**src/rtl/wave_freq_meter.sv**
```systemverilog
// Frequency/period meter for an 8-bit sampled waveform: a hysteresis crossing detector,
// a gated NPER-period counter and a 32-cycle restoring divider that produces Hz.
module wave_freq_meter #(
    parameter int unsigned CLK_FREQ    = 50_000_000,
    parameter int unsigned NPER        = 4,
    parameter int unsigned TIMEOUT_CYC = 50_000_000,
    parameter int unsigned CNT_W       = 32
) (
    input  logic        clk,
    input  logic        rst,
    input  logic        gate,
    input  logic [7:0]  wave_in,
    input  logic [15:0] amplitude,
    output logic [31:0] freq_hz,
    output logic [31:0] period_cyc,
    output logic        valid,
    output logic        busy,
    output logic        timeout
);

    localparam int unsigned      LOG2N    = $clog2(NPER);
    localparam logic [31:0]      DIVIDEND = 32'(CLK_FREQ * NPER);
    localparam logic [31:0]      TMAX     = 32'(TIMEOUT_CYC - 1);
    localparam logic [4:0]       NLAST    = 5'(NPER - 1);
    localparam logic [CNT_W-1:0] CNT_MAX  = '1;

    typedef enum logic [2:0] {
        S_IDLE,
        S_WAIT_FIRST,
        S_COUNT,
        S_DIVIDE,
        S_DONE
    } state_t;

    state_t           r_state;
    logic [7:0]       r_s;
    logic             r_gate_d;
    logic             r_armed;
    logic [31:0]      r_timer;
    logic [CNT_W-1:0] r_cnt;
    logic [4:0]       r_ncross;
    logic [31:0]      r_rem;
    logic [31:0]      r_dq;
    logic [4:0]       r_bit;

    logic [6:0]  w_d;
    logic [7:0]  w_half;
    logic [7:0]  w_h;
    logic [7:0]  w_hi_th;
    logic [7:0]  w_lo_th;
    logic        w_cross;
    logic [32:0] w_rem_sh;
    logic [32:0] w_div;
    logic        w_ge;
    logic [31:0] w_rem_nx;
    logic [31:0] w_dq_nx;

    // Hysteresis half-width from the peak code: half the excursion above midscale, at least 2.
    always_comb begin
        w_d = '0;
        if (amplitude > 16'd254) begin
            w_d = 7'd127;
        end else if (amplitude > 16'd128) begin
            w_d = amplitude[6:0];
        end
        w_half  = {1'b0, w_d} >> 1;
        w_h     = (w_half < 8'd2) ? 8'd2 : w_half;
        w_hi_th = 8'd128 + w_h;
        w_lo_th = 8'd128 - w_h;
        w_cross = r_armed && (r_s >= w_hi_th);
    end

    // One restoring-division step: remainder shifts in the next dividend bit from r_dq,
    // and the quotient bit shifts into r_dq from the bottom.
    always_comb begin
        w_rem_sh = {r_rem, r_dq[31]};
        w_div    = 33'(r_cnt);
        w_ge     = (w_rem_sh >= w_div);
        w_rem_nx = w_ge ? (w_rem_sh[31:0] - 32'(r_cnt)) : w_rem_sh[31:0];
        w_dq_nx  = {r_dq[30:0], w_ge};
    end

    always_ff @(posedge clk or posedge rst) begin
        if (rst) begin
            r_state    <= S_IDLE;
            r_s        <= '0;
            r_gate_d   <= 1'b1;
            r_armed    <= 1'b0;
            r_timer    <= '0;
            r_cnt      <= '0;
            r_ncross   <= '0;
            r_rem      <= '0;
            r_dq       <= '0;
            r_bit      <= '0;
            freq_hz    <= '0;
            period_cyc <= '0;
            valid      <= 1'b0;
            busy       <= 1'b0;
            timeout    <= 1'b0;
        end else begin
            r_s      <= wave_in;
            r_gate_d <= gate;

            if (w_cross) begin
                r_armed <= 1'b0;
            end else if (r_s <= w_lo_th) begin
                r_armed <= 1'b1;
            end

            case (r_state)
                S_IDLE: begin
                    busy <= 1'b0;
                    if (gate && !r_gate_d) begin
                        valid   <= 1'b0;
                        timeout <= 1'b0;
                        r_armed <= 1'b0;
                        r_timer <= '0;
                        busy    <= 1'b1;
                        r_state <= S_WAIT_FIRST;
                    end
                end

                S_WAIT_FIRST: begin
                    if (!gate) begin
                        busy    <= 1'b0;
                        r_state <= S_IDLE;
                    end else if (r_timer == TMAX) begin
                        freq_hz    <= '0;
                        period_cyc <= '0;
                        timeout    <= 1'b1;
                        valid      <= 1'b1;
                        busy       <= 1'b0;
                        r_state    <= S_DONE;
                    end else begin
                        r_timer <= r_timer + 32'd1;
                        if (w_cross) begin
                            r_cnt    <= '0;
                            r_ncross <= '0;
                            r_state  <= S_COUNT;
                        end
                    end
                end

                S_COUNT: begin
                    if (!gate) begin
                        busy    <= 1'b0;
                        r_state <= S_IDLE;
                    end else if (r_timer == TMAX) begin
                        freq_hz    <= '0;
                        period_cyc <= '0;
                        timeout    <= 1'b1;
                        valid      <= 1'b1;
                        busy       <= 1'b0;
                        r_state    <= S_DONE;
                    end else begin
                        r_timer <= r_timer + 32'd1;
                        if (r_cnt != CNT_MAX) begin
                            r_cnt <= r_cnt + 1'b1;
                        end
                        if (w_cross) begin
                            if (r_ncross == NLAST) begin
                                r_rem   <= '0;
                                r_dq    <= DIVIDEND;
                                r_bit   <= '0;
                                r_state <= S_DIVIDE;
                            end else begin
                                r_ncross <= r_ncross + 5'd1;
                            end
                        end
                    end
                end

                S_DIVIDE: begin
                    if (!gate) begin
                        busy    <= 1'b0;
                        r_state <= S_IDLE;
                    end else begin
                        r_rem <= w_rem_nx;
                        r_dq  <= w_dq_nx;
                        r_bit <= r_bit + 5'd1;
                        // Last quotient bit is taken straight from the step logic.
                        if (r_bit == 5'd31) begin
                            freq_hz    <= (r_cnt == '0) ? '0 : w_dq_nx;
                            period_cyc <= 32'(r_cnt >> LOG2N);
                            valid      <= 1'b1;
                            busy       <= 1'b0;
                            r_state    <= S_DONE;
                        end
                    end
                end

                S_DONE: begin
                    if (!gate) begin
                        r_state <= S_IDLE;
                    end
                end

                default: begin
                    busy    <= 1'b0;
                    r_state <= S_IDLE;
                end
            endcase
        end
    end

endmodule

```
**config.mk**
```make
export PLATFORM = ihp-sg13g2
export DESIGN_NAME = wave_freq_meter
export DESIGN_NICKNAME = d
export VERILOG_FILES = /design/src/rtl/wave_freq_meter.sv
export SDC_FILE = /design/constraint.sdc
export NUM_CORES = 1
export LEC_CHECK = 0
export ABC_CLOCK_PERIOD_IN_PS = 6000
export BUFFER_PORTS_ARGS = -buffer_cell sg13g2_buf_2
export CORE_MARGIN = 17
export CORE_UTILIZATION = 61
export CTS_CLUSTER_DIAMETER = 80
export DETAILED_ROUTE_END_ITERATION = 7
export GPL_ROUTABILITY_DRIVEN = 1
export PLACE_DENSITY = 0.83
export SKIP_LAST_GASP = 1
export SYNTH_ARGS = -nofsm -noshare
export SYNTH_HDL_FRONTEND = slang
export SYNTH_SLANG_ARGS = --single-unit
```
**constraint.sdc**
```tcl
create_clock -name clk -period 6 [get_ports clk]
set_clock_uncertainty 0.2 [all_clocks]
set_input_delay 0.6 -clock clk [delete_from_list [all_inputs] [get_ports clk]]
set_output_delay 0.6 -clock clk [all_outputs]
set_load 0.05 [all_outputs]
```
* Word-level counts from Yosys, hierarchy flattened
Cells that the tools add are included.
** Operators by class
- Add/sub/neg operators :: 7
- Order comparisons :: 6
- Eq/ne operators :: 29
- Multiplexer cells :: 79
- Bitwise gates (word level) :: 1
- Reduce and logical (&&, ||, !) cells :: 20
** Operators with widths (count)
- 32-bit 2-to-1 mux :: 27
- 32-bit case mux with 2 select lines :: 6
- 32-bit by 1-bit adder with 32-bit output, second input constant :: 2
- 5-bit 2-to-1 mux :: 12
- 33-bit by 32-bit >= comparator with 1-bit output :: 1
- 3-bit 2-to-1 mux :: 11
- 32-bit by 26-bit equality test with 1-bit output, second input constant :: 1
- 16-bit by 8-bit greater-than comparator with 1-bit output, second input constant :: 2
- 32-bit zero test :: 1
- 32-bit != test, second input constant :: 1
- 32-bit subtractor :: 1
- 2-bit != test, second input constant :: 14
- 5-bit case mux with 2 select lines :: 2
- 6-bit AND reduction :: 3
- 3-bit case mux with 5 select lines :: 1
- 1-bit 2-to-1 mux :: 14
- 7-bit 2-to-1 mux :: 2
- 4-bit != test, second input constant :: 3
- 5-bit by 1-bit adder with 5-bit output, second input constant :: 2
- 8-bit by 6-bit adder with 8-bit output, first input constant :: 1
- 8-bit >= comparator :: 1
- 8-bit less-or-equal comparator :: 1
- 4-bit AND reduction :: 2
- 8-bit AND reduction :: 1
- other kinds (24) :: 30
** Word-level totals
- Register bits after elaboration :: 218
- Input bits :: 27
- Output and inout bits :: 67
- Word-level logic and storage cells :: 157

* Depth between registers and ports, before layout
Gate-level depths: netlist of the first run.
- Depth in word-level cells :: 12
- Depth in mapped cells :: 16
- Depth with buffers taken out :: 12

* Worst setup path after synthesis of the first run
OpenSTA, ideal clock, no wires.
- Kind :: input to register
- Start :: input port gate
- End :: register r_timer[31]
- Setup time :: 122 ps
- Arrival time :: 2384 ps
- Required time :: 5678 ps
- Setup slack :: 3294 ps
- Stages on the path :: 16
- Buffers on the path :: 4
- Cells stage by stage :: buf_8 nor2b_2 nand2_2 nor3_2 buf_8 nor2_1 nor4_2 and4_1 buf_8 and4_1 and2_1 buf_2 and4_1 nand3_1 xor2_1 nor2_1
** On the way
- Longest elaborated chain between the ends :: 3
- Elaborated cells between the ends (all ways) :: 4
- Classes of those cells :: eq/ne: 2; reduce/logical: 2
** RTL lines
- start: declaration :: line 11 : input logic gate,
- 1-bit logical AND :: line 113 : if (gate && !r_gate_d) begin
- 2-bit != test (no line)
- 4-bit AND reduction (no line) *
- end signal: assignment :: line 135 : r_timer <= r_timer + 32'd1;
- end signal: assignment :: line 156 : r_timer <= r_timer + 32'd1;
- end: declaration :: line 39 : logic [31:0] r_timer;
Mark *: on every way between the ends. The rest lies on a longest branch, timed or not.
A chain may end at the register's enable or synchronous reset.

* Worst setup path in the final report of the first run
- Start :: input port amplitude[13]
- End :: register r_dq[8]
** On the way
- Longest elaborated chain between the ends :: 10
- Elaborated cells between the ends (all ways) :: 11
- Classes of those cells :: add/sub: 1; order compare: 4; eq/ne: 1; mux: 3; reduce/logical: 2
** RTL lines
- start: declaration :: line 13 : input logic [15:0] amplitude,
- 16-bit by 8-bit greater-than comparator with 1-bit output :: line 63 : end else if (amplitude > 16'd128) begin
- 7-bit 2-to-1 mux :: line 63
- 7-bit 2-to-1 mux * :: line 61 : if (amplitude > 16'd254) begin
- 6-bit by 2-bit < comparator with 1-bit output :: line 67 : w_h = (w_half < 8'd2) ? 8'd2 : w_half;
- 6-bit 2-to-1 mux * :: line 67
- 8-bit by 6-bit adder with 8-bit output * :: line 68 : w_hi_th = 8'd128 + w_h;
- 8-bit >= comparator * :: line 70 : w_cross = r_armed && (r_s >= w_hi_th);
- 1-bit logical AND * :: line 70
- 2-bit != test (no line) *
- 6-bit AND reduction (no line) *
- end signal: assignment :: line 179 : r_dq <= w_dq_nx;
- end: declaration :: line 43 : logic [31:0] r_dq;
Marked as above.

==> impl_results.md, run 1 <==
* Final RePlAce weighted congestion at ~0.52
* Netlist Area Pre-Place at around 23,000 um^2
* Diodes inserted at 0
* Die H at ~230 um
* Pint at 0.00355 W
* Worst slew pin tran at between 0.4 and 0.5 ns
* Peak supply drop at 5120 uV
* Filler cell count at 1,764
* Post_cts resized at 0
* Post-route cell area at about 24,000 um^2
* Required time worst endpoint at between 5 and 6 ns
* Final Slew Violations at 0
* Crit share post-route at 57.6%
* Hold Fails Final Rpt at 0
* Root Driver: buf_8
* WP data arrival at 3.41 ns
* Total grt overflow at 0
* Commonest cells after routing, fill and taps aside: o21ai_1, dfrbpq_1, nand2_1, buf_1, nor2_1
* LEAKAGE at 877 nW
* Largest delay share family, worst path: simple AND/OR/NAND/NOR gates
* Slew HR at 81.5%
* Initial Utilization at between 60 and 70%
* Number of global-route vias before repair at 10,359
* Detailed-route via count at 10,525
* Tap Count at 0
* Worst setup EP type: register
* Clock H-tree levels at 2
* Via density per instance at between 6 and 7
* RSZ-0062 raised after global routing: no
* Synth Register Bits at ~220
* CTS tree: built
* Routed wl Metal3 at roughly 18,000 um
* Max-cap violations at 0
* Synth Flop Type: dfrbpq_1
* First-pass GRT wire length at 64,500 um
* Cell breakdown of the critical path: buf_2 > nor4_2 > nand3_1 > a221oi_1 > and4_1 > a221oi_1 > o21ai_1 > and2_1 > a21o_1 > and3_1 > buf_1 > buf_1 > buf_1 > buf_1 > buf_1 > nand3_1 > o21ai_1
* Clock share of power at a little under a quarter
* Max incr delay on CP at 0.27 ns
* Outcome: finished, final reports clean
* IO Pins at 94
* Placed instance area at 22,900 um^2
* Initial antenna violation count at 0
* Final net count at 1,653
* Worst hold path class: register to register
* Reg power frac at about half
* Fin crit period at 3.46 ns
* Residual DRC count at 0
* DRT antenna net count at 0
* Logic gate share of total power at a little over a quarter
* WL Metal4 at 1660 um
* WL Metal2 at approximately 21,000 um
* Critical Setup Path Class: input pin to register
* Max layer used: Metal4
* Synth unique cells at 41
* WP depth at 17
* Avg Cell Area, Syn at 15.1 um^2
* Gr usage total at 10.2%
* IO buf count at 90
* Share of cells above drive strength 1 at 9.29%
* Hold WS at slightly above 0.08 ns
* Largest net degree at the start of global routing at 9
* Postcts setup bufs at 0
* Die Area at between 50,000 and 60,000 um^2
* HPWL after DPL at approximately 30,000 um
* Sum of buffers and inverters on the critical path at 6
* Critical-path top delay cell: a221oi_1
* Post-layout util at about two thirds
* Clock Pin Slew Worst Setup and Hold Paths at around 0.030 ns
* CTS max path bufs at 3
* Pins over their fanout limit at 0
* DR iter-0 viols at 540
* CP most frequent cell: buf_1
* Row cnt at 50
* Switching share of power at between 20 and 30%
* Fmax at 289 MHz
* Pre-antenna DRT Iters at 5
* Die X at 226 um
* Mapped Cells at roughly 1,500
* Synth warn at 1
* Seq/Total Area, Yosys at 46.9%
* Cell depth of the worst hold path at 2
* Setup tns final at 0 ns
* Core region area at 36,200 um^2
* Clock Latency Late Sink at 0.30 ns
* Sink Count at 216
* Reg2reg path depth at 16
* Wire per inst at 24.9 um
* Final wirelength at 40,400 um
* Area added between synthesis and finish at 7.86%
* NetSw at 0.00149 W
* Startpoint types: input pin
* Final setup viols at 0
* Cts bufs inserted at 32
* Crit Path Max Fanout at 8
* Hold Buf Count CTS at 0
* Pwr per Cell Area at just over 200 nW/um^2
-- synth_stat cells, types with 12 or more instances --
cell | number | area share, %
dfrbpq_1 | 216 | 47
o21ai_1 | 216 | 8.7
nand2_1 | 169 | 5.4
nor2_1 | 126 | 4.1
inv_1 | 114 | 2.8
nand3_1 | 81 | 3.3
buf_1 | 68 | 2.2
xnor2_1 | 53 | 3.4
a21oi_1 | 47 | 1.9
a22oi_1 | 42 | 2.0
nand2b_1 | 35 | 1.4
nor2b_1 | 35 | 1.4
and2_1 | 32 | 1.3
nor4_1 | 27 | 1.3
xor2_1 | 26 | 1.7
nor3_1 | 25 | 1.0
buf_2 | 22 | 0.89
nand4_1 | 22 | 1.1
buf_4 | 20 | 1.3
buf_8 | 16 | 1.7
and3_1 | 13 | 0.73
a221oi_1 | 12 | 0.77
-- power groups by stage --
stage	clock network, W	logic (W)	registers (W)
2_1_floorplan	0	0.00109	0.00262
3_3_place_gp	0	0.00132	0.00253
3_5_place_dp	0	0.00136	0.00253
4_1_cts	0.00114	0.00137	0.00252
5_1_grt	0.00119	0.00151	0.00255
6_report	0.00114	0.00138	0.00252
-- worst reg2reg max path, stage delays in order, from the launching register on --
cell and delay [ns]:
dfrbpq_1 0.19, buf_1 0.16, nor2b_2 0.18, a221oi_1 0.15, o21ai_1 0.27, a21oi_2 0.17
nor3_2 0.16, a221oi_1 0.16, o21ai_1 0.12, nand4_1 0.21, nand2_2 0.14, buf_1 0.17
buf_1 0.22, buf_1 0.22, nor4_1 0.08, o21ai_1 0.10, nand4_1 0.12
-- kinds of logic (layout without fill, tap and decap cells) --
group | count (synthesis) | count (layout) | synth area share, %
and+or+nand+nor | 623 | 623 | 24.4
AOI/OAI and AO/OA | 331 | 331 | 14.2
buffers and inverters | 241 | 370 | 8.99
DFF | 216 | 216 | 46.9
xor gates and xnor gates | 79 | 79 | 5.09
muxes | 4 | 4 | 0.322
other | 1 | 2 | 0.0322
-- flip-flops by register name, summed over array words and instances (netlist names) --
| register | flops |
|---|---|
| busy | 1 |
| freq_hz | 32 |
| period_cyc | 30 |
| r_armed | 1 |
| r_bit | 5 |
| r_cnt | 32 |
| r_dq | 32 |
| r_gate_d | 1 |
| r_ncross | 5 |
| r_rem | 32 |
| r_s | 8 |
| r_state | 3 |
| r_timer | 32 |
| timeout | 1 |
| valid | 1 |
-- stage by stage --
step | total power, W | setup slack [ns] | instances
after floorplan | 0.00372 | 1.33 | 1496
after global placement | 0.00385 | 2.44 | 1592
after detailed placement | 0.00390 | 2.31 | 1592
after CTS | 0.00504 | 2.60 | 1625
after global routing | 0.00525 | 2.38 | 1625
final | 0.00504 | 2.54 | 1625
-- final cells by class --
| type | instances | area, um^2 | area share, % |
|---|---|---|---|
| Inverter | 114 | 621 | 2.55 |
| Timing Repair Buffer | 223 | 1780 | 7.33 |
| Clock buffer | 33 | 1390 | 5.71 |
| Tie cell | 2 | 14.5 | 0.0597 |
| Multi-Input combinational cell | 1037 | 9930 | 40.8 |
| Sequential cell | 216 | 10600 | 43.5 |
-- final timing paths --
path,startpoint,endpoint,slack (ns)
max in group asynchronous,rst,period_cyc[19],4.05
max reg2reg,r_cnt[0],r_rem[10],2.85
min reg2reg,period_cyc[11],period_cyc[11],0.08
min,period_cyc[11],period_cyc[11],0.08
min in group asynchronous,rst,r_bit[2],0.58
max,amplitude[13],r_dq[8],2.54
-- layer usage --
layer / vias to the layer above / track usage (%)
Metal2: 4819 / 25.7
Metal4: 0 / 0.179
Metal5: - / 0
Metal1: 5432 / -
Metal3: 274 / 15.8
No activity file was read; power rests on OpenSTA's default activity.
==> run 2, diff against run 1 <==
--- a/config.mk
+++ b/config.mk
@@ -5,7 +5,7 @@
 export SDC_FILE = /design/constraint.sdc
 export NUM_CORES = 1
 export LEC_CHECK = 0
-export ABC_CLOCK_PERIOD_IN_PS = 6000
+export ABC_CLOCK_PERIOD_IN_PS = 3600
 export BUFFER_PORTS_ARGS = -buffer_cell sg13g2_buf_2
 export CORE_MARGIN = 17
 export CORE_UTILIZATION = 61
==> constraint.sdc (replaced) <==
create_clock -name clk -period 3.6 [get_ports clk]
set_clock_uncertainty 0.2 [all_clocks]
set_input_delay 0.36 -clock clk [delete_from_list [all_inputs] [get_ports clk]]
set_output_delay 0.36 -clock clk [all_outputs]
set_load 0.05 [all_outputs]
==> impl_results.md, run 2 (synthesis gave the netlist of run 1 again) <==
* Die H at 226 um
* IO buf count at 90
* Post-route cell area at 24,600 um^2
* Hold wc startpoint: period_cyc[18]
* Crit Path Max Fanout at 8
* Wire per inst at 24.9 um
* First-pass GRT wire length at ~66,000 um
* Die X at ~230 um
* Pins over their fanout limit at 0
* Gr usage total at 10.4%
* Total grt overflow at 0
* Startpoint types: register
* Fin crit period at 2.92 ns
* Via density per instance at approximately 6.5
* Root Driver: buf_8
* Hold Fails Final Rpt at 0
* Largest net degree at the start of global routing at 9
* Tap Count at 0
* Placed instance area at 23,000 um^2
* Clock Pin Slew Worst Setup and Hold Paths at 0.03 ns
* Sink Count at 216
* R2R Setup Slk at 0.68 ns
* Pre-antenna DRT Iters at 5
* Diodes inserted at 0
* Initial Utilization at a little over 60%
* Die Area at about 50,000 um^2
* Residual DRC count at 0
* RSZ-0062 raised after global routing: no
* DRT antenna net count at 0
* Reg2Reg Launch Point: r_cnt[0]
* CTS tree: built
* Final RePlAce weighted congestion at 0.512
* Area added between synthesis and finish at 8.97%
* Final Power at 0.00848 W
* Clock Latency Late Sink at 0.30 ns
* Post_cts resized at 0
* Initial antenna violation count at 0
* Commonest cells after routing, fill and taps aside: o21ai_1, dfrbpq_1, nand2_1, buf_1, nor2_1
* Fmax at 342 MHz
* Cts bufs inserted at 33
* Worst slew pin tran at between 0.4 and 0.5 ns
* Row cnt at 50
* Final Slew Violations at 0
* Pwr per Cell Area at 345 nW/um^2
* WP data arrival at between 2 and 3 ns
* Core region area at between 30,000 and 40,000 um^2
* Final wirelength at around 40,000 um
* Slew HR at between 80 and 90%
* Outcome: finished, final reports clean
* IO Pins at 94
* Crit share post-route at between 80% and 90%
* Detailed-route via count at 10,613
* Number of global-route vias before repair at 10,247
* Final setup viols at 0
* HPWL after DPL at 31,000 um
* Required time worst endpoint at 3.57 ns
* Max-cap violations at 0
* Setup tns final at 0 ns
* Clock H-tree levels at 2
* Postcts setup bufs at 0
* LEAKAGE at 877 nW
* CTS max path bufs at 3
* Final net count at roughly 1,700
* Peak supply drop at roughly 8000 uV
* Worst setup EP type: register
* Critical Setup Path Class: register to register
* DR iter-0 viols at 636
* Share of cells above drive strength 1 at 9.43%
* CP Launch Point: r_cnt[0]
* Worst hold path class: register to register
run 2: cell count changes in the layout (fill, tap and decap cells not counted), sizes merged:
| cell | before | now |
|---|---|---|
| buf | 256 | 265 |
| inv | 114 | 116 |
| dlygate4sd3 | 0 | 8 |
run 2: final timing paths:
kind / to / cells after the start
max: r_cnt[13] / 14
min: period_cyc[18] / 2
max reg2reg: r_cnt[13] / 14
min reg2reg: period_cyc[18] / 2
max in group asynchronous: period_cyc[23] / 7
min in group asynchronous: r_dq[15] / 3
run 2: power breakdown:
part	internal, W	switching, W
Combinational	0.000782	0.00154
Sequential	0.00393	0.000282
Clock	0.00127	0.000678
Total	0.00598	0.00250
run 2: final cells by class:
| class | count | area [um^2] |
|---|---|---|
| fillers | 1738 | 11600 |
| flip-flops and latches | 216 | 10600 |
| multi-input cells | 1037 | 9930 |
| repair buffers | 239 | 1970 |
| clock buffers | 34 | 1430 |
| inverters | 114 | 622 |
| tie cells | 2 | 14.5 |
| clock inverters | 2 | 12.7 |
run 2: repair_timing:
action	in CTS	in global routing
hold buffers	8	0
endpoints found under the hold margin	8	0
endpoints found under the setup margin	0	0
run 2: per-layer routing:
metal	up-vias	GRT usage, %	wire length (um)
Metal5	-	0	0
Metal4	0	0.0768	1800
Metal3	350	15.8	17700
Metal2	4775	26.9	21500
Metal1	5488	-	-
run 2: critical path, cell delays in order, from the launching register on:
cell and delay (ns):
dfrbpq_1 0.20, buf_1 0.14, and4_2 0.23, and4_1 0.25, and4_1 0.24, nand2_2 0.10, nor3_2 0.21, nand3_1 0.19
nor3_1 0.19, nand2_1 0.09, nand4_1 0.11, buf_1 0.23, buf_1 0.23, o21ai_1 0.12, o21ai_1 0.05
run 2: through the flow:
step	util, %	setup WS (ns)	cells	hold slack [ns]
5_1_grt	67.9	0.397	1644	0.0921
6_report	67.9	0.680	1644	0.0802
3_5_place_dp	63.5	0.633	1600	0.0767
2_1_floorplan	-	0.977	1496	0.0647
4_1_cts	67.9	0.684	1644	0.0849
3_3_place_gp	63.5	0.706	1600	0.0730
